`config.mk`:
```
export PLATFORM = asap7
export DESIGN_NAME = fb_pixel_writer_flat
export DESIGN_NICKNAME = d
export VERILOG_FILES = /design/src/rtl/fb_pkg.sv /design/src/rtl/fb_pixel_writer_if.sv /design/src/rtl/fb_sat_counter.sv /design/src/rtl/fb_pixel_writer.sv /design/src/flat_wrapper.sv
export SDC_FILE = /design/constraint.sdc
export NUM_CORES = 1
export LEC_CHECK = 0
export ABC_AREA = 1
export BUFFER_PORTS_ARGS = -buffer_cell BUFx2_ASAP7_75t_R
export CAP_MARGIN = 30
export CORE_ASPECT_RATIO = 1.1
export CORE_MARGIN = 3
export CORE_UTILIZATION = 50
export CORNER = BC
export DETAILED_ROUTE_END_ITERATION = 8
export HOLD_SLACK_MARGIN = 3.0
export PLACE_DENSITY = 0.9
export SKIP_LAST_GASP = 1
export SLEW_MARGIN = 0
export SYNTH_ARGS = -nofsm -noshare
export SYNTH_HDL_FRONTEND = slang
export SYNTH_SLANG_ARGS = --single-unit
```
`constraint.sdc`:
```
# times in ps, capacitances in fF
create_clock -name PLB_clk -period 247 [get_ports PLB_clk]
set_clock_uncertainty 15 [all_clocks]
set_input_delay 12.35 -clock PLB_clk [delete_from_list [all_inputs] [get_ports PLB_clk]]
set_output_delay 12.35 -clock PLB_clk [all_outputs]
set_load 2 [all_outputs]
```
`src/rtl/fb_pkg.sv`:
```
// Shared definitions for the framebuffer pixel writer.
//   - FSM state encodings (plain 4-bit constants, legacy compatible)
//   - Slot layout: big-endian bit offsets relative to the start of a slot
package fb_pkg;

  localparam int unsigned SLOT_W       = 64;
  localparam int unsigned VALID_BIT    = 0;
  localparam int unsigned LINE_MSB_OFS = 15;
  localparam int unsigned COL_MSB_OFS  = 31;
  localparam int unsigned COLOR_OFS    = 32;
  localparam int unsigned COLOR_W      = 32;

  typedef logic [3:0] fb_state_t;

  localparam fb_state_t ST_IDLE       = 4'd0;
  localparam fb_state_t ST_FETCH      = 4'd1;
  localparam fb_state_t ST_LATCH      = 4'd2;
  localparam fb_state_t ST_SCAN       = 4'd3;
  localparam fb_state_t ST_REQ        = 4'd4;
  localparam fb_state_t ST_REARB      = 4'd5;
  localparam fb_state_t ST_WAIT_CMPLT = 4'd6;
  localparam fb_state_t ST_ERR_RST    = 4'd7;
  localparam fb_state_t ST_ERR_REC    = 4'd8;
  localparam fb_state_t ST_ADV        = 4'd9;

endpackage

```
`src/rtl/fb_pixel_writer_if.sv`:
```
// PLB IPIF master bus bundle used by fb_pixel_writer.
//   master modport : the write master (drives IP2Bus_*, samples Bus2IP_*)
//   slave  modport : the IPIF side (drives Bus2IP_*, samples IP2Bus_*)
interface fb_pixel_writer_if #(
  parameter int unsigned C_MST_AWIDTH = 32,
  parameter int unsigned C_MST_DWIDTH = 32
);

  logic                        IP2Bus_MstRd_Req;
  logic                        IP2Bus_MstWr_Req;
  logic [0:C_MST_AWIDTH-1]     IP2Bus_Mst_Addr;
  logic [0:C_MST_DWIDTH/8-1]   IP2Bus_Mst_BE;
  logic                        IP2Bus_Mst_Lock;
  logic                        IP2Bus_Mst_Reset;
  logic [0:C_MST_DWIDTH-1]     IP2Bus_MstWr_d;

  logic                        Bus2IP_Mst_CmdAck;
  logic                        Bus2IP_Mst_Cmplt;
  logic                        Bus2IP_Mst_Error;
  logic                        Bus2IP_Mst_Rearbitrate;
  logic                        Bus2IP_Mst_Cmd_Timeout;
  logic [0:C_MST_DWIDTH-1]     Bus2IP_MstRd_d;
  logic                        Bus2IP_MstRd_src_rdy_n;
  logic                        Bus2IP_MstWr_dst_rdy_n;

  modport master (
    output IP2Bus_MstRd_Req, IP2Bus_MstWr_Req, IP2Bus_Mst_Addr, IP2Bus_Mst_BE,
           IP2Bus_Mst_Lock, IP2Bus_Mst_Reset, IP2Bus_MstWr_d,
    input  Bus2IP_Mst_CmdAck, Bus2IP_Mst_Cmplt, Bus2IP_Mst_Error,
           Bus2IP_Mst_Rearbitrate, Bus2IP_Mst_Cmd_Timeout, Bus2IP_MstRd_d,
           Bus2IP_MstRd_src_rdy_n, Bus2IP_MstWr_dst_rdy_n
  );

  modport slave (
    input  IP2Bus_MstRd_Req, IP2Bus_MstWr_Req, IP2Bus_Mst_Addr, IP2Bus_Mst_BE,
           IP2Bus_Mst_Lock, IP2Bus_Mst_Reset, IP2Bus_MstWr_d,
    output Bus2IP_Mst_CmdAck, Bus2IP_Mst_Cmplt, Bus2IP_Mst_Error,
           Bus2IP_Mst_Rearbitrate, Bus2IP_Mst_Cmd_Timeout, Bus2IP_MstRd_d,
           Bus2IP_MstRd_src_rdy_n, Bus2IP_MstWr_dst_rdy_n
  );

endinterface

```
`src/rtl/fb_sat_counter.sv`:
```
// Saturating up-counter: holds at all-ones instead of wrapping.
//   clk   : clock
//   rst   : synchronous active-high reset to zero
//   inc   : count up by one this cycle
//   count : current value
module fb_sat_counter #(
  parameter int unsigned WIDTH = 16
) (
  input  logic             clk,
  input  logic             rst,
  input  logic             inc,
  output logic [WIDTH-1:0] count
);

  always_ff @(posedge clk) begin
    if (rst) begin
      count <= '0;
    end else if (inc && (count != '1)) begin
      count <= count + 1'b1;
    end
  end

endmodule

```
`src/rtl/fb_pixel_writer.sv`:
```
// Framebuffer write master. Pops packed pixel words from the rasterizer FIFO,
// clips every valid slot against the framebuffer, and issues each surviving
// pixel as a single-beat PLB IPIF master write with bounded retry.
//   PLB_clk, reset : clock, synchronous active-high reset
//   fifo_data      : packed word, slot k at bits k*SLOT_W .. k*SLOT_W+SLOT_W-1
//   fifo_empty     : FIFO empty flag
//   fifo_rd_en     : one-cycle pop strobe
//   bus            : IPIF master bundle (master modport)
//   busy           : high whenever the FSM is not idle
//   pix_written    : saturating count of completed writes
//   pix_dropped    : saturating count of clipped and retry-exhausted pixels
module fb_pixel_writer
  import fb_pkg::*;
#(
  parameter int unsigned PIX_PER_WORD = 2,
  parameter int unsigned LINE_LEN     = 9,
  parameter int unsigned COL_LEN      = 10,
  parameter int unsigned FB_WIDTH     = 640,
  parameter int unsigned FB_HEIGHT    = 480,
  parameter int unsigned C_MST_AWIDTH = 32,
  parameter int unsigned C_MST_DWIDTH = 32,
  parameter logic [C_MST_AWIDTH-LINE_LEN-COL_LEN-3:0] FB_BASE_ADDR = 11'b1001_0000_000,
  parameter int unsigned MAX_RETRY    = 3
) (
  input  logic                          PLB_clk,
  input  logic                          reset,
  input  logic [0:PIX_PER_WORD*SLOT_W-1] fifo_data,
  input  logic                          fifo_empty,
  output logic                          fifo_rd_en,
  fb_pixel_writer_if.master             bus,
  output logic                          busy,
  output logic [0:31]                   pix_written,
  output logic [0:15]                   pix_dropped
);

  localparam int unsigned IDX_W   = (PIX_PER_WORD > 1) ? $clog2(PIX_PER_WORD) : 1;
  localparam int unsigned RETRY_W = (MAX_RETRY > 0) ? $clog2(MAX_RETRY + 1) : 1;

  fb_state_t                      state;
  logic [0:PIX_PER_WORD*SLOT_W-1] word_reg;
  logic [IDX_W-1:0]               idx;
  logic [RETRY_W-1:0]             retry;
  logic [LINE_LEN-1:0]            line_r;
  logic [COL_LEN-1:0]             col_r;
  logic [COLOR_W-1:0]             color_r;

  logic [0:SLOT_W-1]   slot;
  logic                slot_valid;
  logic [LINE_LEN-1:0] slot_line;
  logic [COL_LEN-1:0]  slot_col;
  logic [COLOR_W-1:0]  slot_color;
  logic                slot_clip;
  logic                bus_fail;
  logic                retry_left;
  logic                written_inc;
  logic                dropped_inc;
  logic [31:0]         written_cnt;
  logic [15:0]         dropped_cnt;

  // Slot fields are big-endian; ascending part selects keep the first bit as MSB.
  assign slot       = word_reg[idx*SLOT_W +: SLOT_W];
  assign slot_valid = slot[VALID_BIT];
  assign slot_line  = slot[LINE_MSB_OFS-LINE_LEN+1 +: LINE_LEN];
  assign slot_col   = slot[COL_MSB_OFS-COL_LEN+1 +: COL_LEN];
  assign slot_color = slot[COLOR_OFS +: COLOR_W];
  assign slot_clip  = (32'(slot_line) >= FB_HEIGHT) || (32'(slot_col) >= FB_WIDTH);

  assign bus_fail   = bus.Bus2IP_Mst_Error || bus.Bus2IP_Mst_Cmd_Timeout;
  assign retry_left = (retry < RETRY_W'(MAX_RETRY));

  always_ff @(posedge PLB_clk) begin
    if (reset) begin
      state    <= ST_IDLE;
      word_reg <= '0;
      idx      <= '0;
      retry    <= '0;
      line_r   <= '0;
      col_r    <= '0;
      color_r  <= '0;
    end else begin
      case (state)
        ST_IDLE:  if (!fifo_empty) state <= ST_FETCH;
        ST_FETCH: state <= ST_LATCH;
        ST_LATCH: begin
          word_reg <= fifo_data;
          idx      <= '0;
          state    <= ST_SCAN;
        end
        ST_SCAN: begin
          if (slot_valid && !slot_clip) begin
            line_r  <= slot_line;
            col_r   <= slot_col;
            color_r <= slot_color;
            retry   <= '0;
            state   <= ST_REQ;
          end else begin
            state <= ST_ADV;
          end
        end
        ST_REQ: begin
          if (bus_fail)                                              state <= ST_ERR_RST;
          else if (bus.Bus2IP_Mst_Rearbitrate)                       state <= ST_REARB;
          else if (bus.Bus2IP_Mst_CmdAck && bus.Bus2IP_Mst_Cmplt)    state <= ST_ADV;
          else if (bus.Bus2IP_Mst_CmdAck)                            state <= ST_WAIT_CMPLT;
        end
        ST_REARB: state <= ST_REQ;
        ST_WAIT_CMPLT: begin
          if (bus_fail)                  state <= ST_ERR_RST;
          else if (bus.Bus2IP_Mst_Cmplt) state <= ST_ADV;
        end
        ST_ERR_RST: state <= ST_ERR_REC;
        ST_ERR_REC: begin
          if (retry_left) begin
            retry <= retry + 1'b1;
            state <= ST_REQ;
          end else begin
            state <= ST_ADV;
          end
        end
        ST_ADV: begin
          if (idx == IDX_W'(PIX_PER_WORD - 1)) begin
            state <= ST_IDLE;
          end else begin
            idx   <= idx + 1'b1;
            state <= ST_SCAN;
          end
        end
        default: state <= ST_IDLE;
      endcase
    end
  end

  // Completion in REQ only counts when no higher-priority status is present.
  always_comb begin
    written_inc = 1'b0;
    dropped_inc = 1'b0;
    case (state)
      ST_REQ:        written_inc = !bus_fail && !bus.Bus2IP_Mst_Rearbitrate &&
                                   bus.Bus2IP_Mst_CmdAck && bus.Bus2IP_Mst_Cmplt;
      ST_WAIT_CMPLT: written_inc = !bus_fail && bus.Bus2IP_Mst_Cmplt;
      ST_SCAN:       dropped_inc = slot_valid && slot_clip;
      ST_ERR_REC:    dropped_inc = !retry_left;
      default: begin
        written_inc = 1'b0;
        dropped_inc = 1'b0;
      end
    endcase
  end

  fb_sat_counter #(.WIDTH(32)) u_written (
    .clk   (PLB_clk),
    .rst   (reset),
    .inc   (written_inc),
    .count (written_cnt)
  );

  fb_sat_counter #(.WIDTH(16)) u_dropped (
    .clk   (PLB_clk),
    .rst   (reset),
    .inc   (dropped_inc),
    .count (dropped_cnt)
  );

  assign pix_written = written_cnt;
  assign pix_dropped = dropped_cnt;

  assign fifo_rd_en           = (state == ST_FETCH);
  assign busy                 = (state != ST_IDLE);
  assign bus.IP2Bus_MstRd_Req = 1'b0;
  assign bus.IP2Bus_MstWr_Req = (state == ST_REQ);
  assign bus.IP2Bus_Mst_Addr  = {FB_BASE_ADDR, line_r, col_r, 2'b00};
  assign bus.IP2Bus_Mst_BE    = '1;
  assign bus.IP2Bus_Mst_Lock  = 1'b0;
  assign bus.IP2Bus_Mst_Reset = reset || (state == ST_ERR_RST);
  assign bus.IP2Bus_MstWr_d   = color_r;

  logic unused_bus;
  assign unused_bus = ^{bus.Bus2IP_MstRd_d, bus.Bus2IP_MstRd_src_rdy_n,
                        bus.Bus2IP_MstWr_dst_rdy_n};

endmodule

```
`src/flat_wrapper.sv`:
```
// flat-port wrapper written by rule: the top's interface ports become plain ports
module fb_pixel_writer_flat import fb_pkg::*;
#(
  parameter int unsigned PIX_PER_WORD = 2,
  parameter int unsigned LINE_LEN     = 9,
  parameter int unsigned COL_LEN      = 10,
  parameter int unsigned FB_WIDTH     = 640,
  parameter int unsigned FB_HEIGHT    = 480,
  parameter int unsigned C_MST_AWIDTH = 32,
  parameter int unsigned C_MST_DWIDTH = 32,
  parameter logic [C_MST_AWIDTH-LINE_LEN-COL_LEN-3:0] FB_BASE_ADDR = 11'b1001_0000_000,
  parameter int unsigned MAX_RETRY    = 3
)
  (PLB_clk, reset, fifo_data, fifo_empty, fifo_rd_en, busy, pix_written, pix_dropped, bus_IP2Bus_MstRd_Req, bus_IP2Bus_MstWr_Req, bus_IP2Bus_Mst_Addr, bus_IP2Bus_Mst_BE, bus_IP2Bus_Mst_Lock, bus_IP2Bus_Mst_Reset, bus_IP2Bus_MstWr_d, bus_Bus2IP_Mst_CmdAck, bus_Bus2IP_Mst_Cmplt, bus_Bus2IP_Mst_Error, bus_Bus2IP_Mst_Rearbitrate, bus_Bus2IP_Mst_Cmd_Timeout, bus_Bus2IP_MstRd_d, bus_Bus2IP_MstRd_src_rdy_n, bus_Bus2IP_MstWr_dst_rdy_n);
  fb_pixel_writer_if #(.C_MST_AWIDTH(C_MST_AWIDTH), .C_MST_DWIDTH(C_MST_DWIDTH)) bus_i ();
  input  logic PLB_clk;
  input  logic reset;
  input  logic [0:PIX_PER_WORD*SLOT_W-1] fifo_data;
  input  logic fifo_empty;
  output logic fifo_rd_en;
  output logic busy;
  output logic [0:31] pix_written;
  output logic [0:15] pix_dropped;
  output wire logic [$bits(bus_i.IP2Bus_MstRd_Req)-1:0] bus_IP2Bus_MstRd_Req;
  output wire logic [$bits(bus_i.IP2Bus_MstWr_Req)-1:0] bus_IP2Bus_MstWr_Req;
  output wire logic [$bits(bus_i.IP2Bus_Mst_Addr)-1:0] bus_IP2Bus_Mst_Addr;
  output wire logic [$bits(bus_i.IP2Bus_Mst_BE)-1:0] bus_IP2Bus_Mst_BE;
  output wire logic [$bits(bus_i.IP2Bus_Mst_Lock)-1:0] bus_IP2Bus_Mst_Lock;
  output wire logic [$bits(bus_i.IP2Bus_Mst_Reset)-1:0] bus_IP2Bus_Mst_Reset;
  output wire logic [$bits(bus_i.IP2Bus_MstWr_d)-1:0] bus_IP2Bus_MstWr_d;
  input wire logic [$bits(bus_i.Bus2IP_Mst_CmdAck)-1:0] bus_Bus2IP_Mst_CmdAck;
  input wire logic [$bits(bus_i.Bus2IP_Mst_Cmplt)-1:0] bus_Bus2IP_Mst_Cmplt;
  input wire logic [$bits(bus_i.Bus2IP_Mst_Error)-1:0] bus_Bus2IP_Mst_Error;
  input wire logic [$bits(bus_i.Bus2IP_Mst_Rearbitrate)-1:0] bus_Bus2IP_Mst_Rearbitrate;
  input wire logic [$bits(bus_i.Bus2IP_Mst_Cmd_Timeout)-1:0] bus_Bus2IP_Mst_Cmd_Timeout;
  input wire logic [$bits(bus_i.Bus2IP_MstRd_d)-1:0] bus_Bus2IP_MstRd_d;
  input wire logic [$bits(bus_i.Bus2IP_MstRd_src_rdy_n)-1:0] bus_Bus2IP_MstRd_src_rdy_n;
  input wire logic [$bits(bus_i.Bus2IP_MstWr_dst_rdy_n)-1:0] bus_Bus2IP_MstWr_dst_rdy_n;
  assign bus_IP2Bus_MstRd_Req = bus_i.IP2Bus_MstRd_Req;
  assign bus_IP2Bus_MstWr_Req = bus_i.IP2Bus_MstWr_Req;
  assign bus_IP2Bus_Mst_Addr = bus_i.IP2Bus_Mst_Addr;
  assign bus_IP2Bus_Mst_BE = bus_i.IP2Bus_Mst_BE;
  assign bus_IP2Bus_Mst_Lock = bus_i.IP2Bus_Mst_Lock;
  assign bus_IP2Bus_Mst_Reset = bus_i.IP2Bus_Mst_Reset;
  assign bus_IP2Bus_MstWr_d = bus_i.IP2Bus_MstWr_d;
  assign bus_i.Bus2IP_Mst_CmdAck = bus_Bus2IP_Mst_CmdAck;
  assign bus_i.Bus2IP_Mst_Cmplt = bus_Bus2IP_Mst_Cmplt;
  assign bus_i.Bus2IP_Mst_Error = bus_Bus2IP_Mst_Error;
  assign bus_i.Bus2IP_Mst_Rearbitrate = bus_Bus2IP_Mst_Rearbitrate;
  assign bus_i.Bus2IP_Mst_Cmd_Timeout = bus_Bus2IP_Mst_Cmd_Timeout;
  assign bus_i.Bus2IP_MstRd_d = bus_Bus2IP_MstRd_d;
  assign bus_i.Bus2IP_MstRd_src_rdy_n = bus_Bus2IP_MstRd_src_rdy_n;
  assign bus_i.Bus2IP_MstWr_dst_rdy_n = bus_Bus2IP_MstWr_dst_rdy_n;
  fb_pixel_writer #(.PIX_PER_WORD(PIX_PER_WORD), .LINE_LEN(LINE_LEN), .COL_LEN(COL_LEN), .FB_WIDTH(FB_WIDTH), .FB_HEIGHT(FB_HEIGHT), .C_MST_AWIDTH(C_MST_AWIDTH), .C_MST_DWIDTH(C_MST_DWIDTH), .FB_BASE_ADDR(FB_BASE_ADDR), .MAX_RETRY(MAX_RETRY)) u_core (.PLB_clk(PLB_clk), .reset(reset), .fifo_data(fifo_data), .fifo_empty(fifo_empty), .fifo_rd_en(fifo_rd_en), .bus(bus_i), .busy(busy), .pix_written(pix_written), .pix_dropped(pix_dropped));
endmodule
```
`asap7_excerpts/config.mk`:
```
# Excerpt of asap7/config.mk
# A value set with ?= is a default, which the design's own settings replace.
export DONT_USE_CELLS          = *x1p*_ASAP7* *xp*_ASAP7*
export DONT_USE_CELLS          += SDF* ICG*
export IO_PLACER_H             ?= M4
export IO_PLACER_V             ?= M5
export MIN_ROUTING_LAYER       ?= M2
export MIN_CLK_ROUTING_LAYER   ?= M4
export MAX_ROUTING_LAYER       ?= M7
```
`asap7_excerpts/tech.lef`:
```
# Excerpt of asap7/lef/asap7_tech_1x_201209.lef
LAYER M2
  TYPE ROUTING ;
  DIRECTION HORIZONTAL ;
  WIDTH 0.018 ;
  PITCH 0.045 0.036 ;
END M2
LAYER M3
  TYPE ROUTING ;
  DIRECTION VERTICAL ;
  PITCH 0.036 ;
  WIDTH 0.018 ;
END M3
LAYER M4
  TYPE ROUTING ;
  DIRECTION HORIZONTAL ;
  PITCH 0.048 ;
  WIDTH 0.024 ;
END M4
LAYER M5
  TYPE ROUTING ;
  DIRECTION VERTICAL ;
  PITCH 0.048 ;
  WIDTH 0.024 ;
END M5
LAYER M6
  TYPE ROUTING ;
  DIRECTION HORIZONTAL ;
  PITCH 0.064 ;
  WIDTH 0.032 ;
END M6
LAYER M7
  TYPE ROUTING ;
  DIRECTION VERTICAL ;
  PITCH 0.064 ;
  WIDTH 0.032 ;
  TYPE ROUTING ;
  DIRECTION VERTICAL ;
END M7
# Excerpt of asap7/lef/asap7sc7p5t_28_R_1x_220121a.lef
SITE asap7sc7p5t
  CLASS CORE ;
  SIZE 0.054 BY 0.270 ;
END asap7sc7p5t
```
`asap7_excerpts/setRC.tcl`:
```
# Excerpt of asap7/setRC.tcl
# kohm/um and fF/um, for estimates until the routed wires are extracted.
set_layer_rc -layer M2 -resistance 4.62311E-02 -capacitance 1.84542E-01
set_layer_rc -layer M3 -resistance 3.63251E-02 -capacitance 1.53955E-01
set_layer_rc -layer M4 -resistance 2.03083E-02 -capacitance 1.89434E-01
set_layer_rc -layer M5 -resistance 1.93005E-02 -capacitance 1.71593E-01
set_layer_rc -layer M6 -resistance 1.18619E-02 -capacitance 1.76146E-01
set_layer_rc -layer M7 -resistance 1.25311E-02 -capacitance 1.47030E-01
set_wire_rc -signal -resistance 3.23151E-02 -capacitance 1.73323E-01
set_wire_rc -clock -resistance 5.13971E-02 -capacitance 1.44549E-01
```
`asap7_excerpts/cells.lib`:
```
/* Parts of the Liberty data used for synthesis and timing (excerpt, values as in the source).
   Cells: for some kinds of gate, the type with the most instances after synthesis of the first run.
   Some cells of the worst setup path after layout of the first run are included. Some of that
   path's arcs have their delay table, in full. Where several tables fit an arc's edges, the slowest
   sets its delay; tables that set no delay on this path are left out. The other tables are samples,
   cut to their first index points. All files have the units and conditions of the first. Other
   cells, attributes and tables are omitted. */
/* asap7/lib/NLDM/asap7sc7p5t_AO_RVT_FF_nldm_211120.lib.gz */
library (asap7sc7p5t_AO_RVT_FF_nldm_211120) {
  delay_model : table_lookup;
  capacitive_load_unit (1,ff);
  leakage_power_unit : "1pW";
  time_unit : "1ps";
  voltage_unit : "1V";
  nom_temperature : 0;
  nom_voltage : 0.77;
  operating_conditions (PVT_0P77V_0C) {
    process : 1;
    temperature : 0;
    voltage : 0.77;
  }
  lu_table_template (delay_template_7x7_x1) {
    variable_1 : input_net_transition;
    variable_2 : total_output_net_capacitance;
  }
  cell (AOI21x1_ASAP7_75t_R) {
    area : 0.11664;
    pin (Y) {
      direction : output;
      function : "(!A1 * !B) + (!A2 * !B)";
      timing () {
        related_pin : "B";
        timing_sense : negative_unate;
        timing_type : combinational;
        when : "(A1 * !A2)";
        cell_rise (delay_template_7x7_x1) {
          index_1 ("5, 10, 20, 40, 80, 160, 320");
          index_2 ("0.36, 0.72, 1.44, 2.88, 5.76, 11.52, 23.04");
          values ( \
            "6.58224, 7.57425, 9.47029, 13.229, 20.5693, 35.1955, 64.3612", \
            "8.05003, 9.04459, 10.9626, 14.6989, 22.0752, 36.696, 65.8836", \
            "10.1169, 11.4443, 13.8547, 17.8818, 25.2913, 39.8242, 68.9943", \
            "12.9424, 14.6526, 17.8209, 23.0963, 31.6689, 46.3363, 75.462", \
            "16.785, 19.029, 23.0274, 29.9133, 41.2563, 59.0409, 88.1461", \
            "22.3696, 25.2988, 30.3598, 39.3327, 54.1722, 77.5126, 113.554", \
            "30.5717, 34.2711, 40.972, 52.4448, 71.599, 102.22, 149.492" \
          );
        }
      }
    }
    pin (A1) {
      direction : input;
      capacitance : 1.23979;
    }
    pin (A2) {
      direction : input;
      capacitance : 1.08977;
    }
    pin (B) {
      direction : input;
      capacitance : 1.24162;
    }
  }
}
/* asap7/lib/NLDM/asap7sc7p5t_INVBUF_RVT_FF_nldm_220122.lib.gz */
library (asap7sc7p5t_INVBUF_RVT_FF_nldm_211120) {
  lu_table_template (delay_template_7x7_x1) {
    variable_1 : input_net_transition;
    variable_2 : total_output_net_capacitance;
  }
  cell (BUFx6f_ASAP7_75t_R) {
    area : 0.1458;
    pin (Y) {
      direction : output;
      function : "A";
      timing () {
        related_pin : "A";
        timing_sense : positive_unate;
        timing_type : combinational;
        cell_fall (delay_template_7x7_x1) {
          index_1 ("5, 10, 20, 40, 80, 160, 320");
          index_2 ("2.88, 5.76, 11.52, 23.04, 46.08, 92.16, 184.32");
          values ( \
            "11.6621, 13.293, 16.0337, 20.8956, 30.1405, 48.369, 84.7359", \
            "13.3651, 14.9841, 17.745, 22.5971, 31.841, 50.0699, 86.4332", \
            "16.4406, 18.0847, 20.795, 25.6444, 34.9128, 53.1437, 89.5148", \
            "20.8547, 22.59, 25.426, 30.38, 39.6808, 57.9089, 94.2168", \
            "27.0463, 28.9333, 31.9833, 37.1106, 46.4456, 64.7215, 101.006", \
            "35.7222, 37.8226, 41.1084, 46.4533, 55.8543, 74.0139, 110.301", \
            "48.2373, 50.5824, 54.2681, 60.1279, 69.7688, 87.9994, 124.265" \
          );
        }
      }
    }
    pin (A) {
      direction : input;
      capacitance : 1.33316;
    }
  }
  cell (INVx1_ASAP7_75t_R) {
    area : 0.04374;
    leakage_power () {
      value : 32.6162;
    }
    pin (Y) {
      direction : output;
      function : "!A";
    }
    pin (A) {
      direction : input;
      capacitance : 0.683716;
    }
  }
}
/* asap7/lib/NLDM/asap7sc7p5t_SIMPLE_RVT_FF_nldm_211120.lib.gz */
library (asap7sc7p5t_SIMPLE_RVT_FF_nldm_250407) {
  power_lut_template (power_template_7x7) {
    variable_1 : input_transition_time;
    variable_2 : total_output_net_capacitance;
  }
  cell (NAND2x1_ASAP7_75t_R) {
    area : 0.08748;
    cell_leakage_power : 73.0228;
    leakage_power () {
      value : 73.0228;
    }
    pin (Y) {
      direction : output;
      function : "(!A) + (!B)";
      internal_power () {
        related_pin : "B";
        rise_power (power_template_7x7) {
          index_1 ("5, 10");
          index_2 ("0.72, 1.44, 2.88");
          values ( \
            "0.258992, 0.283162, 0.305277", \
            "0.236216, 0.257186, 0.281577" \
          );
        }
      }
    }
    pin (A) {
      direction : input;
      capacitance : 1.07898;
    }
    pin (B) {
      direction : input;
      capacitance : 1.08055;
    }
  }
}
/* asap7/lib/NLDM/asap7sc7p5t_SEQ_RVT_FF_nldm_220123.lib */
library (asap7sc7p5t_SEQ_RVT_FF_nldm_220123) {
  power_lut_template (passive_power_template_7x1) {
    variable_1 : input_transition_time;
  }
  cell (DFFHQNx1_ASAP7_75t_R) {
    area : 0.2916;
    leakage_power () {
      value : 150.698;
    }
    pin (QN) {
      direction : output;
      function : "IQN";
    }
    pin (CLK) {
      direction : input;
      capacitance : 0.52201;
      internal_power () {
        when : "(!D * !QN)";
        fall_power (passive_power_template_7x1) {
          index_1 ("5, 10");
          values ( \
            "0.729938, 0.724046" \
          );
        }
      }
    }
    pin (D) {
      direction : input;
      capacitance : 0.62135;
    }
    ff (IQN,IQNN) {
      clocked_on : "CLK";
      next_state : "!D";
    }
  }
}
```
======== After elaboration in Yosys (flattened, before gate mapping) ========
Cells that the tools add are included.
cells by class
  reductions and logical operators ........ 23
  shifts and indexed selects .............. 1
  order comparisons ....................... 3
  equality and inequality tests ........... 16
  muxes and demuxes ....................... 18
  bitwise gates (word level) .............. 1
  $add $sub $neg .......................... 4
operators with widths
  cell                                                                      count
  128-bit by 33-bit indexed part select with 129-bit output                 1
  4-bit one-hot mux with 10 select lines                                    1
  4-bit 2-to-1 mux                                                          9
  7-bit NOT with 33-bit output                                              1
  32-bit by 1-bit adder with 32-bit output (second input constant)          1
  32-bit inequality test (second input constant)                            1
  16-bit by 1-bit adder with 16-bit output (second input constant)          1
  4-bit by 3-bit equality test with 1-bit output (second input constant)    4
  16-bit inequality test (second input constant)                            1
  10-bit >= comparator (second input constant)                              1
  9-bit >= comparator (second input constant)                               1
  1-bit logical AND                                                         9
  4-bit by 2-bit equality test with 1-bit output (second input constant)    2
  4-bit equality test (second input constant)                               2
  2-bit 2-to-1 mux                                                          3
  1-bit one-hot mux with 2 select lines                                     3
  3-bit AND reduction                                                       2
  5-bit by 1-bit inequality test with 1-bit output (second input constant)  1
  4-bit by 1-bit equality test with 1-bit output (second input constant)    1
  1-bit logical NOT                                                         4
  4-bit logical NOT                                                         1
  2-bit by 1-bit inequality test with 1-bit output (second input constant)  2
  2-bit one-hot mux with 2 select lines                                     1
  2-bit nonzero test                                                        2
  other kinds (9)                                                           11
word-level totals
  bits of input ports ..................... 170
  output and inout bits ................... 122
  logic and storage cells ................. 75
  bits in registers ....................... 234

======== Logic depth before layout (Yosys ltp) ========
Gate-level depths: netlist of the first run.
  depth after elaboration ................. 8
  depth in mapped cells ................... 12
  depth with buffers taken out ............ 10

======== Modules after synthesis ========
From an unflattened synthesis of the first run, not the netlist that was laid out.
second synthesis, totals
  cells, all modules ...................... 1,323
  area total of the unflattened synthesis .. 161.940 sq um
by module, submodules not included
  module                              area each (sq um)  sequential area each (sq um)  instances  cells each
  fb_pixel_writer                     110.502            47.239                        1          869
  fb_sat_counter at u_core.u_written  35.386             9.331                         1          314
  fb_sat_counter at u_core.u_dropped  16.053             4.666                         1          140

======== Worst setup path before layout of the first run ========
No wires, ideal clock.
  kind .................................... register to register
  start point ............................. reg u_core.u_written.count[5]
  end point ............................... reg u_core.u_written.count[0]
  setup time .............................. 15.3 ps
  slack ................................... 4.4 ps
  cell stages (with the launch flop) ...... 11
  data arrival time ....................... 212.3 ps
  buffers on the path ..................... 1
  required time ........................... 216.7 ps
  clock period less this slack ............ 242.6 ps
  cells stage by stage .................... DFFHQNx1 > NOR2x1 > NAND3x1 > NOR2x2 > NAND2x2 > INVx1 > AOI21x1 > INVx2 > BUFx3 > NAND2x1 > AND3x1
on the way
  cells in the longest elaborated chain, start to end .. 2
ends and longest elaborated chain
  item                      line                  text
  start: declaration        fb_sat_counter.sv:12  output logic [WIDTH-1:0] count
  start signal: assignment  fb_sat_counter.sv:19  count <= count + 1'b1;
  32-bit inequality test    fb_sat_counter.sv:18  end else if (inc && (count != '1)) begin
  1-bit logical AND         fb_sat_counter.sv:18
No other way between the ends.
A chain may end at the register's enable or synchronous reset.

======== Worst setup path in the final report of the first run ========
  start point ............................. reg u_core.idx
  end point ............................... reg u_core.color_r[3] (netlist: u_core.bus.IP2Bus_MstWr_d[28])
on the way
  cells in the longest elaborated chain, start to end .. 7
  elaborated cells between the ends (all ways) .. 8
  those cells by class .................... order compare (2); shift (1); bitwise (1); reduce/logical (4)
ends and longest elaborated chain
  item                                                                line                    text
  start: declaration                                                  fb_pixel_writer.sv:41   logic [IDX_W-1:0] idx;
  start signal: assignment                                            fb_pixel_writer.sv:124  idx <= idx + 1'b1;
  7-bit NOT with 33-bit output (implied by the code) (*)              fb_pixel_writer.sv:61   assign slot = word_reg[idx*SLOT_W +: SLOT_W];
  128-bit by 33-bit indexed part select with 129-bit output (*)       fb_pixel_writer.sv:61
  10-bit >= comparator / 9-bit >= comparator (equally long branches)  fb_pixel_writer.sv:66   assign slot_clip = (32'(slot_line) >= FB_HEIGHT) || (32'(slot_col) >= FB_WIDTH);
  1-bit logical OR                                                    fb_pixel_writer.sv:66
  1-bit logical NOT                                                   fb_pixel_writer.sv:90   if (slot_valid && !slot_clip) begin
  1-bit logical AND                                                   fb_pixel_writer.sv:90
  2-bit AND reduction (no line)                                       --
  end signal: assignment                                              fb_pixel_writer.sv:93   color_r <= slot_color;
  end: declaration                                                    fb_pixel_writer.sv:45   logic [COLOR_W-1:0] color_r;
Mark *: on every way between the ends. The rest lies on a longest branch, timed or not.

======== The excerpt's cells in the synthesized netlist of the first run ========
cells by type
  cell type         count  area (sq um)
  DFFHQNx1          210    61.236
  NAND2x1           158    13.822
  INVx1             132    5.774
  AOI21x1           103    12.014
  BUFx6f            2      0.292
  other types (24)  620    62.359
  total             1,225  155.496

======== Worst setup path after layout of the first run, arc by arc ========
Loads are pin plus wire capacitance. Wire resistance can move a delay away from a plain table lookup.
launch
  kind .................................... register to register
  clock arrival at the launching flip-flop .. 71.1 ps
arcs
  cell type  timing arc  edge in and out  wire delay to the input (ps)  input transition (ps)  fanout  output load (fF)  arc delay (ps)
  DFFHQNx2   CLK to QN   rise to fall     0.0                           13.3                   5       7.37              55.5
  BUFx12f    A to Y      fall to fall     0.2                           33.7                   12      16.89             21.9
  NAND2x1    A to Y      fall to rise     2.8                           16.4                   1       1.72              14.2
  OAI21x1    B to Y      rise to fall     0.2                           17.4                   2       2.40              13.2
  AOI21x1    B to Y      fall to rise     0.4                           17.2                   2       2.06              14.7
  INVx1      A to Y      rise to fall     0.3                           19.2                   2       2.38              12.6
  AND3x4     B to Y      fall to fall     0.2                           16.4                   6       7.54              25.6
  BUFx6f     A to Y      fall to fall     1.6                           16.4                   24      21.35             20.1
  AO21x1     A1 to Y     fall to fall     7.3                           33.0                   1       1.97              24.9
  AOI21x1    B to Y      fall to rise     0.3                           14.9                   1       1.10              11.3
at the end point
  data arrival time ....................... 298.6 ps
  required time ........................... 292.6 ps
  slack ................................... -6.0 ps

==> impl_metrics.tcl, run 1 <==
set metrics [dict create \
    status "finished, violations left" \
    violations "negative setup slack" \
    critPathMaxStageDelay_ps 56 \
    fillCellCount 1067 \
    drt_drc_violations_left 0 \
    leakage_nw 147 \
    place_congestion 0.550 \
    synth_common_cells "DFFHQNx1 (210), NAND2x1 (158), INVx1 (132), AOI21x1 (103), OA211x2 (100)" \
    worstSetupEndpointType "flip-flop" \
    setup_ws_ps -6.02 \
    synthFlopType "DFFHQNx1" \
    multi_input_area_sq_um 80.4 \
    max_slew_margin 0.639 \
    core-area_sq_um 303 \
    die-area_sq_um 559 \
    drtPass1Iterations 4 \
    fmax_ghz 3.95 \
    diodes 0 \
    cts.sinks 210 \
    peakVddDrop_mv 7.64 \
    area_growth_pct 45.2 \
    cts-root-buf "BUFx4" \
    cts_buffers 25 \
    cp.required_ps 293 \
    rows 67 \
    ys_warn_count 1 \
    min-delay-start "fifo_data[61]" \
    dr_total_vias 15300 \
    cts_max_level 1 \
    drv_cap 0 \
    routed_wl_um 5790 \
    drtAntennaViolNets 0 \
    yosys.area.top_type "DFFHQNx1" \
    rsz0062_at_grt "yes" \
    fin_crit_sh 1.02 \
    pin_count 292 \
    r2r_end "u_core.bus.IP2Bus_MstWr_d[28]" \
    rrSetupSlack_ps -6 \
    grt_pass1_wl_um 6890 \
    drive_above_1_share 0.594 \
    nets 2226 \
    io_buffers 214 \
    critPathLaunchType "flip-flop" \
    crit_top_cell "AOI21x1" \
    place_hpwl_um 2890 \
    path_clk_slew_ps 13 \
    largest_reg_flops 104 \
    tightest_slew_ps 116 \
    start_util 0.513 \
    drtIter0Drc 222 \
    setup_viol 28 \
    synth_cell_types 29 \
    hold_viol 0 \
    fin_util 0.746 \
    synth.most_common_cell "DFFHQNx1" \
    p_per_area_nw_per_um2 20100 \
    grt-ovfl-total 0 \
    path_class "flip-flop to flip-flop" \
    post_drt_wl_per_cell_um 2.62 \
    grt_pass1_vias 12500 \
    finalMaxSlewViolations 0 \
    clk_path_buf_depth 3 \
    syn-instance-count 1225 \
    synth.avg_cell_area_sq_um 0.127 \
    period_minus_slack_ps 253 \
    yosys.area.top_type_share 0.394 \
    die_y_um 24.5 \
    hp-class "input pin to flip-flop" \
    whs_ps 6.67 \
    worstPathMaxFanout 24 \
    synthTopCellsByArea "DFFHQNx1 (39%), NAND2x1 (8.9%), AOI21x1 (7.7%)" \
    seqCellArea_sq_um 61.3 \
    grt_usage 0.0957 \
    syn-cell-area_sq_um 155 \
    grt_max_degree 70 \
    hold_depth 7 \
    ys_seq_elements 210 \
    async_reset_ff_frac 0 \
    reg2reg_from "u_core.idx" \
    viasPerCell 6.93 \
    die-width_um 22.8 \
    min_to "u_core.word_reg[61]" \
    cts_tree "built" \
    clk_latency_ps 72 \
    path_cells "BUFx12f, NAND2x1, OAI21x1, AOI21x1, INVx1, AND3x4, BUFx6f, AO21x1, AOI21x1" \
    critPathArrivalTime_ps 299 \
    yosysSeqAreaShare 0.394 \
    setup_tns_ps -78.8 \
    worstRegToRegCells 9 \
    critPathSlowestCell "DFFHQNx2" \
]
## metrics by stage
stage | area, sq um | std cells | total power, mW | setup slack (ps)
global route | 226 | 2208 | 4.61 | -11.0
global placement | 174 | 1550 | 3.00 | 6.44
detailed placement | 174 | 1550 | 3.02 | 1.52
floorplan | 156 | 1242 | 2.87 | 4.36
CTS | 204 | 1917 | 4.27 | 2.35
finish | 226 | 2208 | 4.54 | -6.02
## layer usage
layer  wire length [um]  share of wire  global-route usage  vias up
M1                    -              -                   -     5637
M2                 1610           0.28               0.176     7893
M3                 2920           0.50               0.208     1472
M4                  836           0.14              0.0500      304
M5                  419          0.072              0.0301        2
M6                    0              0                   0        2
M7                    0              0                   0        -
## cell families after synthesis
group / count (synthesis) / share of synthesized area
other cells: 2 / 0.000563
flops: 210 / 0.394
simple gates: 375 / 0.224
buf+inv: 235 / 0.0894
compound gates: 379 / 0.267
xor+xnor: 24 / 0.0248
## layout make-up
cell class              instances  share of cell area
clock buffers                  43              0.0290
clock inverters                 2            0.000646
inverters                     137              0.0270
multi-input cells             778               0.356
flip-flops and latches        210               0.271
well taps                     134              0.0173
tie cells                      19             0.00368
repair buffers                885               0.295
## placed cells by master (no fill, tap or decap), types with 48 or more instances in the layout
| cell type | netlist | layout |
|---|---|---|
| DFFHQNx1 | 210 | 209 |
| NAND2x1 | 158 | 158 |
| INVx1 | 132 | 130 |
| AO21x1 | 59 | 59 |
| NOR2x1 | 71 | 71 |
| OA211x2 | 100 | 100 |
| OA21x2 | 71 | 71 |
| AOI21x1 | 103 | 103 |
| OR2x2 | 48 | 48 |
| BUFx2 | 83 | 829 |
## worst max-delay path: cells and delay by family (launching register included)
kind,cells,cell delay (ps)
AOI/OAI and AO/OA,4,64
buffers and inverters,3,55
DFF,1,56
and+or+nand+nor,2,40
## power breakdown
group	total (mW)	switching [mW]	internal [mW]
registers	1.88	0.186	1.69
clock network	1.16	0.503	0.660
logic	1.50	0.721	0.776
total	4.54	1.41	3.13
## timing repair
item	in CTS	in global routing
hold buffers	322	287
setup buffers	0	4
resized for setup	0	4
endpoints found under the setup margin	0	63
hold endpoints to repair	210	87
## how the worst max path moves through the flow
stage / start / slack (ps) / endpoint / cells past startpoint
finish: u_core.idx / -6 / u_core.bus.IP2Bus_MstWr_d[28] / 9
global route: u_core.idx / -11 / u_core.bus.IP2Bus_MstWr_d[22] / 9
CTS: u_core.idx / 2 / u_core.col_r[7] / 9
detailed placement: u_core.idx / 2 / u_core.col_r[7] / 9
global placement: u_core.idx / 6 / u_core.line_r[3] / 9
floorplan: u_core.u_written.count[5] / 4 / u_core.u_written.count[0] / 10
Note: power is estimated with default switching activity, not from simulation.
==> run 2: changes to the inputs <==
--- a/config.mk
+++ b/config.mk
@@ -15,6 +15,7 @@
 export DETAILED_ROUTE_END_ITERATION = 8
 export HOLD_SLACK_MARGIN = 3.0
 export PLACE_DENSITY = 0.9
+export SETUP_SLACK_MARGIN = 2.0
 export SKIP_LAST_GASP = 1
 export SLEW_MARGIN = 0
 export SYNTH_ARGS = -nofsm -noshare
==> impl_metrics.tcl, run 2 (synthesized netlist as in run 1, its figures left out) <==
set metrics [dict create \
    path_class "flip-flop to flip-flop" \
    place_congestion 0.550 \
    cts_tree "built" \
    grt_pass1_vias 12500 \
    pin_count 292 \
    rrSetupSlack_ps -7 \
    cts_buffers 25 \
    fmax_ghz 3.94 \
    tightest_slew_ps 128 \
    die-area_sq_um 559 \
    worstPathMaxFanout 24 \
    final_common_cell "BUFx2" \
    nets 2238 \
    setup_tns_ps -107 \
    path_cells "BUFx3, INVx2, OR2x2, OAI21x1, NAND2x1, INVx1, AND3x4, BUFx12f, AO21x1, AOI21x1" \
    setup_viol 38 \
    io_buffers 214 \
    leakage_nw 149 \
    setup_ws_ps -6.58 \
    post_drt_wl_per_cell_um 2.61 \
    clk_latency_ps 73 \
    drtAntennaViolNets 0 \
    die_y_um 24.5 \
    peakVddDrop_mv 6.75 \
    violations "negative setup slack" \
    hold_viol 0 \
    max_slew_margin 0.600 \
    final_cell_area_sq_um 227 \
    setup.worst_path.end "u_core.bus.IP2Bus_MstWr_d[29]" \
    dr_wl_m3_um 2920 \
    drtIter0Drc 222 \
    drive_above_1_share 0.598 \
    cts.sinks 210 \
    start_util 0.513 \
    startpoint "u_core.idx" \
    grt_usage 0.0955 \
    core-area_sq_um 303 \
    path_clk_slew_ps 14 \
    finalMaxSlewViolations 0 \
    clk_path_buf_depth 3 \
    route.m4.wl_um 821 \
    worstSetupEndpointType "flip-flop" \
    dpl.cell_count 1550 \
    place_area_sq_um 174 \
    drtPass1Iterations 4 \
    viasPerCell 6.93 \
    m2_length_um 1600 \
    critPathArrivalTime_ps 300 \
    drt_drc_violations_left 0 \
    rows 67 \
    grt-ovfl-total 0 \
    cts-root-buf "BUFx4" \
    grt_max_degree 70 \
    area_growth_pct 46.2 \
    drv_cap 0 \
    die-width_um 22.8 \
    fillCellCount 1048 \
    critPathMaxStageDelay_ps 57 \
    reg2reg_from "u_core.idx" \
    final_cell_mix "BUFx2 (834), DFFHQNx1 (209), NAND2x1 (154), INVx1 (129), AOI21x1 (103)" \
    cp.required_ps 294 \
    p_per_area_nw_per_um2 20000 \
    hp-class "input pin to flip-flop" \
    fin_crit_sh 1.03 \
    dr_total_vias 15400 \
    grt_pass1_wl_um 6870 \
    top_layer "M5" \
    period_minus_slack_ps 254 \
    status "finished, violations left" \
    routed_wl_um 5790 \
    diodes 0 \
    cts_max_level 1 \
    worstRegToRegCells 10 \
    largest_reg_flops 104 \
    critPathSlowestCell "DFFHQNx2" \
    r2r_end "u_core.bus.IP2Bus_MstWr_d[29]" \
    place_ws_ps 1.52 \
    critPathLaunchType "flip-flop" \
    whs_ps 6.48 \
    rsz0062_at_grt "yes" \
    fin_cells 2220 \
    place_hpwl_um 2890 \
]
run 2: cell count changes in the layout (fill, tap and decap cells not counted), sizes merged:
cell,previous run,this run
BUF,928,940
run 2: routing by layer:
layer  vias to the layer above  global-route usage
M1                        5661                   -
M2                        7931               0.177
M3                        1463               0.207
M4                         322              0.0500
M5                           0              0.0284
M6                           0                   0
M7                           -                   0
run 2: worst min-delay path by stage:
| stage | slack, ps | cells after the start | startpoint | end |
|---|---|---|---|---|
| 5_1_grt | 4 | 7 | fifo_data[8] | u_core.word_reg[8] |
| 3_3_place_gp | 15 | 2 | fifo_data[87] | u_core.word_reg[87] |
| 2_1_floorplan | 3 | 1 | fifo_data[86] | u_core.word_reg[86] |
| 3_5_place_dp | 15 | 2 | fifo_data[73] | u_core.word_reg[73] |
| 4_1_cts | -33 | 4 | fifo_data[42] | u_core.word_reg[42] |
| 6_report | 6 | 7 | fifo_data[61] | u_core.word_reg[61] |
run 2: repair_timing:
action | 4_1_cts | 5_1_grt
gates resized for setup | 0 | 14
endpoints found under the setup margin | 0 | 66
hold buffers | 320 | 294
setup buffers | 0 | 10
hold endpoints to repair | 210 | 87
run 2: area by class of cell:
cell class | count | area (sq um) | share of cell area
repair buffers | 897 | 67.9 | 0.299
tie cells | 19 | 0.831 | 0.00366
multi-input cells | 778 | 80.6 | 0.355
flip-flops and latches | 210 | 61.3 | 0.269
clock inverters | 2 | 0.146 | 0.000641
clock buffers | 43 | 6.55 | 0.0288
inverters | 137 | 6.14 | 0.0270
well taps | 134 | 3.91 | 0.0172
run 2: worst max-delay path, delay by kind of cell, from the launching register on:
| kind | cells | cell delay [ps] |
|---|---|---|
| AOI/OAI and AO/OA | 3 | 47 |
| and+or+nand+nor | 3 | 54 |
| DFF | 1 | 57 |
| buffers and inverters | 4 | 57 |
run 2: through the flow:
step / util / power [mW]
2_1_floorplan: - / 2.87
3_3_place_gp: 0.575 / 3.00
3_5_place_dp: 0.575 / 3.02
4_1_cts: 0.674 / 4.27
5_1_grt: 0.751 / 4.63
6_report: 0.751 / 4.55
run 2: power breakdown:
group	internal, mW	leakage, nW	switching (mW)
Combinational	0.788	109	0.717
Clock	0.660	5.63	0.505
Sequential	1.69	34.5	0.192
==> run 3: changes to the inputs <==
--- a/config.mk
+++ b/config.mk
@@ -10,14 +10,15 @@
 export CAP_MARGIN = 30
 export CORE_ASPECT_RATIO = 1.1
 export CORE_MARGIN = 3
-export CORE_UTILIZATION = 50
+export CORE_UTILIZATION = 46
 export CORNER = BC
 export DETAILED_ROUTE_END_ITERATION = 8
 export HOLD_SLACK_MARGIN = 3.0
-export PLACE_DENSITY = 0.9
+export PLACE_DENSITY = 0.85
 export SETUP_SLACK_MARGIN = 2.0
 export SKIP_LAST_GASP = 1
 export SLEW_MARGIN = 0
 export SYNTH_ARGS = -nofsm -noshare
 export SYNTH_HDL_FRONTEND = slang
 export SYNTH_SLANG_ARGS = --single-unit
+export TNS_END_PERCENT = 20
==> impl_metrics.tcl, run 3 (synthesized netlist as in run 1, its figures left out) <==
set metrics [dict create \
    status "finished, violations left" \
    violations "negative setup slack" \
    critPathLaunchType "flip-flop" \
    worstPathMaxFanout 31 \
    grt_usage 0.0841 \
    cp.required_ps 290 \
    drive_above_1_share 0.598 \
    cts_max_level 1 \
    grt_max_degree 87 \
    cts.sinks 210 \
    path_class "flip-flop to flip-flop" \
    drtAntennaViolNets 0 \
    report.power.total_mw 4.49 \
    cts_buffers 25 \
    fmax_ghz 4.00 \
    setup_tns_ps -22.1 \
    routed_wl_um 5370 \
    pin_count 292 \
    fin_util 0.684 \
    worstSetupEndpointType "flip-flop" \
    io_buffers 214 \
    clk_path_buf_depth 3 \
    period_minus_slack_ps 250 \
    viasPerCell 6.75 \
    dr_total_vias 15000 \
    core-area_sq_um 331 \
    place_congestion 0.554 \
    area_growth_pct 45.5 \
    final_cell_area_sq_um 226 \
    hold_viol 0 \
    final_common_cell "BUFx2" \
    seqCellArea_sq_um 61.3 \
    drtPass1Iterations 4 \
    p_per_area_nw_per_um2 19800 \
    fin_crit_sh 1.01 \
    die-width_um 23.5 \
    setup_ws_ps -2.74 \
    cts_tree "built" \
    post_drt_wl_per_cell_um 2.41 \
    drtIter0Drc 246 \
    drt_drc_violations_left 0 \
    final_cell_mix "BUFx2 (856), DFFHQNx1 (208), NAND2x1 (156), INVx1 (130), AOI21x1 (103)" \
    nets 2244 \
    rows 70 \
    die_y_um 25.3 \
    whs_ps 5.77 \
    grt-ovfl-total 0 \
    tightest_slew_ps 225 \
    place_hpwl_um 2810 \
    path_clk_slew_ps 14 \
    cts-root-buf "BUFx4" \
    die-area_sq_um 595 \
    fillCellCount 1239 \
    leakage_nw 147 \
    grt_pass1_wl_um 6540 \
    peakVddDrop_mv 6.44 \
    rsz0062_at_grt "yes" \
    place_area_sq_um 173 \
    critPathArrivalTime_ps 293 \
    hp-class "input pin to flip-flop" \
    diodes 0 \
    finalMaxSlewViolations 0 \
    grt_pass1_vias 12300 \
    clk_latency_ps 72 \
    multi_input_area_sq_um 80.4 \
    start_util 0.470 \
    setup_viol 14 \
    max_slew_margin 0.297 \
    largest_reg_flops 104 \
    drv_cap 0 \
]
run 3: through the flow:
| step | std cells | setup slack [ps] |
|---|---|---|
| 2_1_floorplan | 1242 | 4.36 |
| 3_3_place_gp | 1547 | 11.8 |
| 3_5_place_dp | 1547 | 10.4 |
| 4_1_cts | 1908 | 9.23 |
| 5_1_grt | 2227 | -16.2 |
| 6_report | 2227 | -2.74 |
run 3: where the power goes:
part	internal [mW]	switching, mW
Clock	0.569	0.480
Sequential	1.69	0.177
Combinational	0.851	0.718
Total	3.11	1.37
run 3: timing repair:
| item | CTS | global route |
|---|---|---|
| endpoints found under the setup margin | 0 | 72 |
| setup buffers | 0 | 4 |
| resized for setup | 0 | 6 |
| hold buffers | 321 | 315 |
| hold endpoints to repair | 174 | 99 |
run 3: final cells by class:
type,count,area share
Clock inverter,2,0.000773
Multi-Input combinational cell,778,0.355
Tap cell,140,0.0180
Tie cell,19,0.00367
Inverter,137,0.0270
Clock buffer,38,0.0249
Timing Repair Buffer,903,0.300
Sequential cell,210,0.271
run 3: layer usage:
layer / global-route usage / wire length, um
M7: 0 / 4
M6: 0 / 0
M5: 0.0228 / 298
M4: 0.0451 / 735
M3: 0.174 / 2690
M2: 0.166 / 1630
run 3: worst paths after layout:
kind,from,end,slack (ps),cells after the start
min,fifo_data[43],u_core.word_reg[43],6,7
max reg2reg,u_core.idx,u_core.bus.IP2Bus_MstWr_d[9],-3,9
min reg2reg,u_core.line_r[7],u_core.line_r[7],21,1
max,u_core.idx,u_core.bus.IP2Bus_MstWr_d[9],-3,9
run 3: worst max-delay path, cell delays in order (launching register included):
cell and delay, ps:
DFFHQNx2 49, BUFx12f 21, NAND2x1 16, OAI21x1 13, AOI21x1 15, INVx1 12
AND3x2 19, BUFx6f 20, AO21x1 27, AOI21x1 10
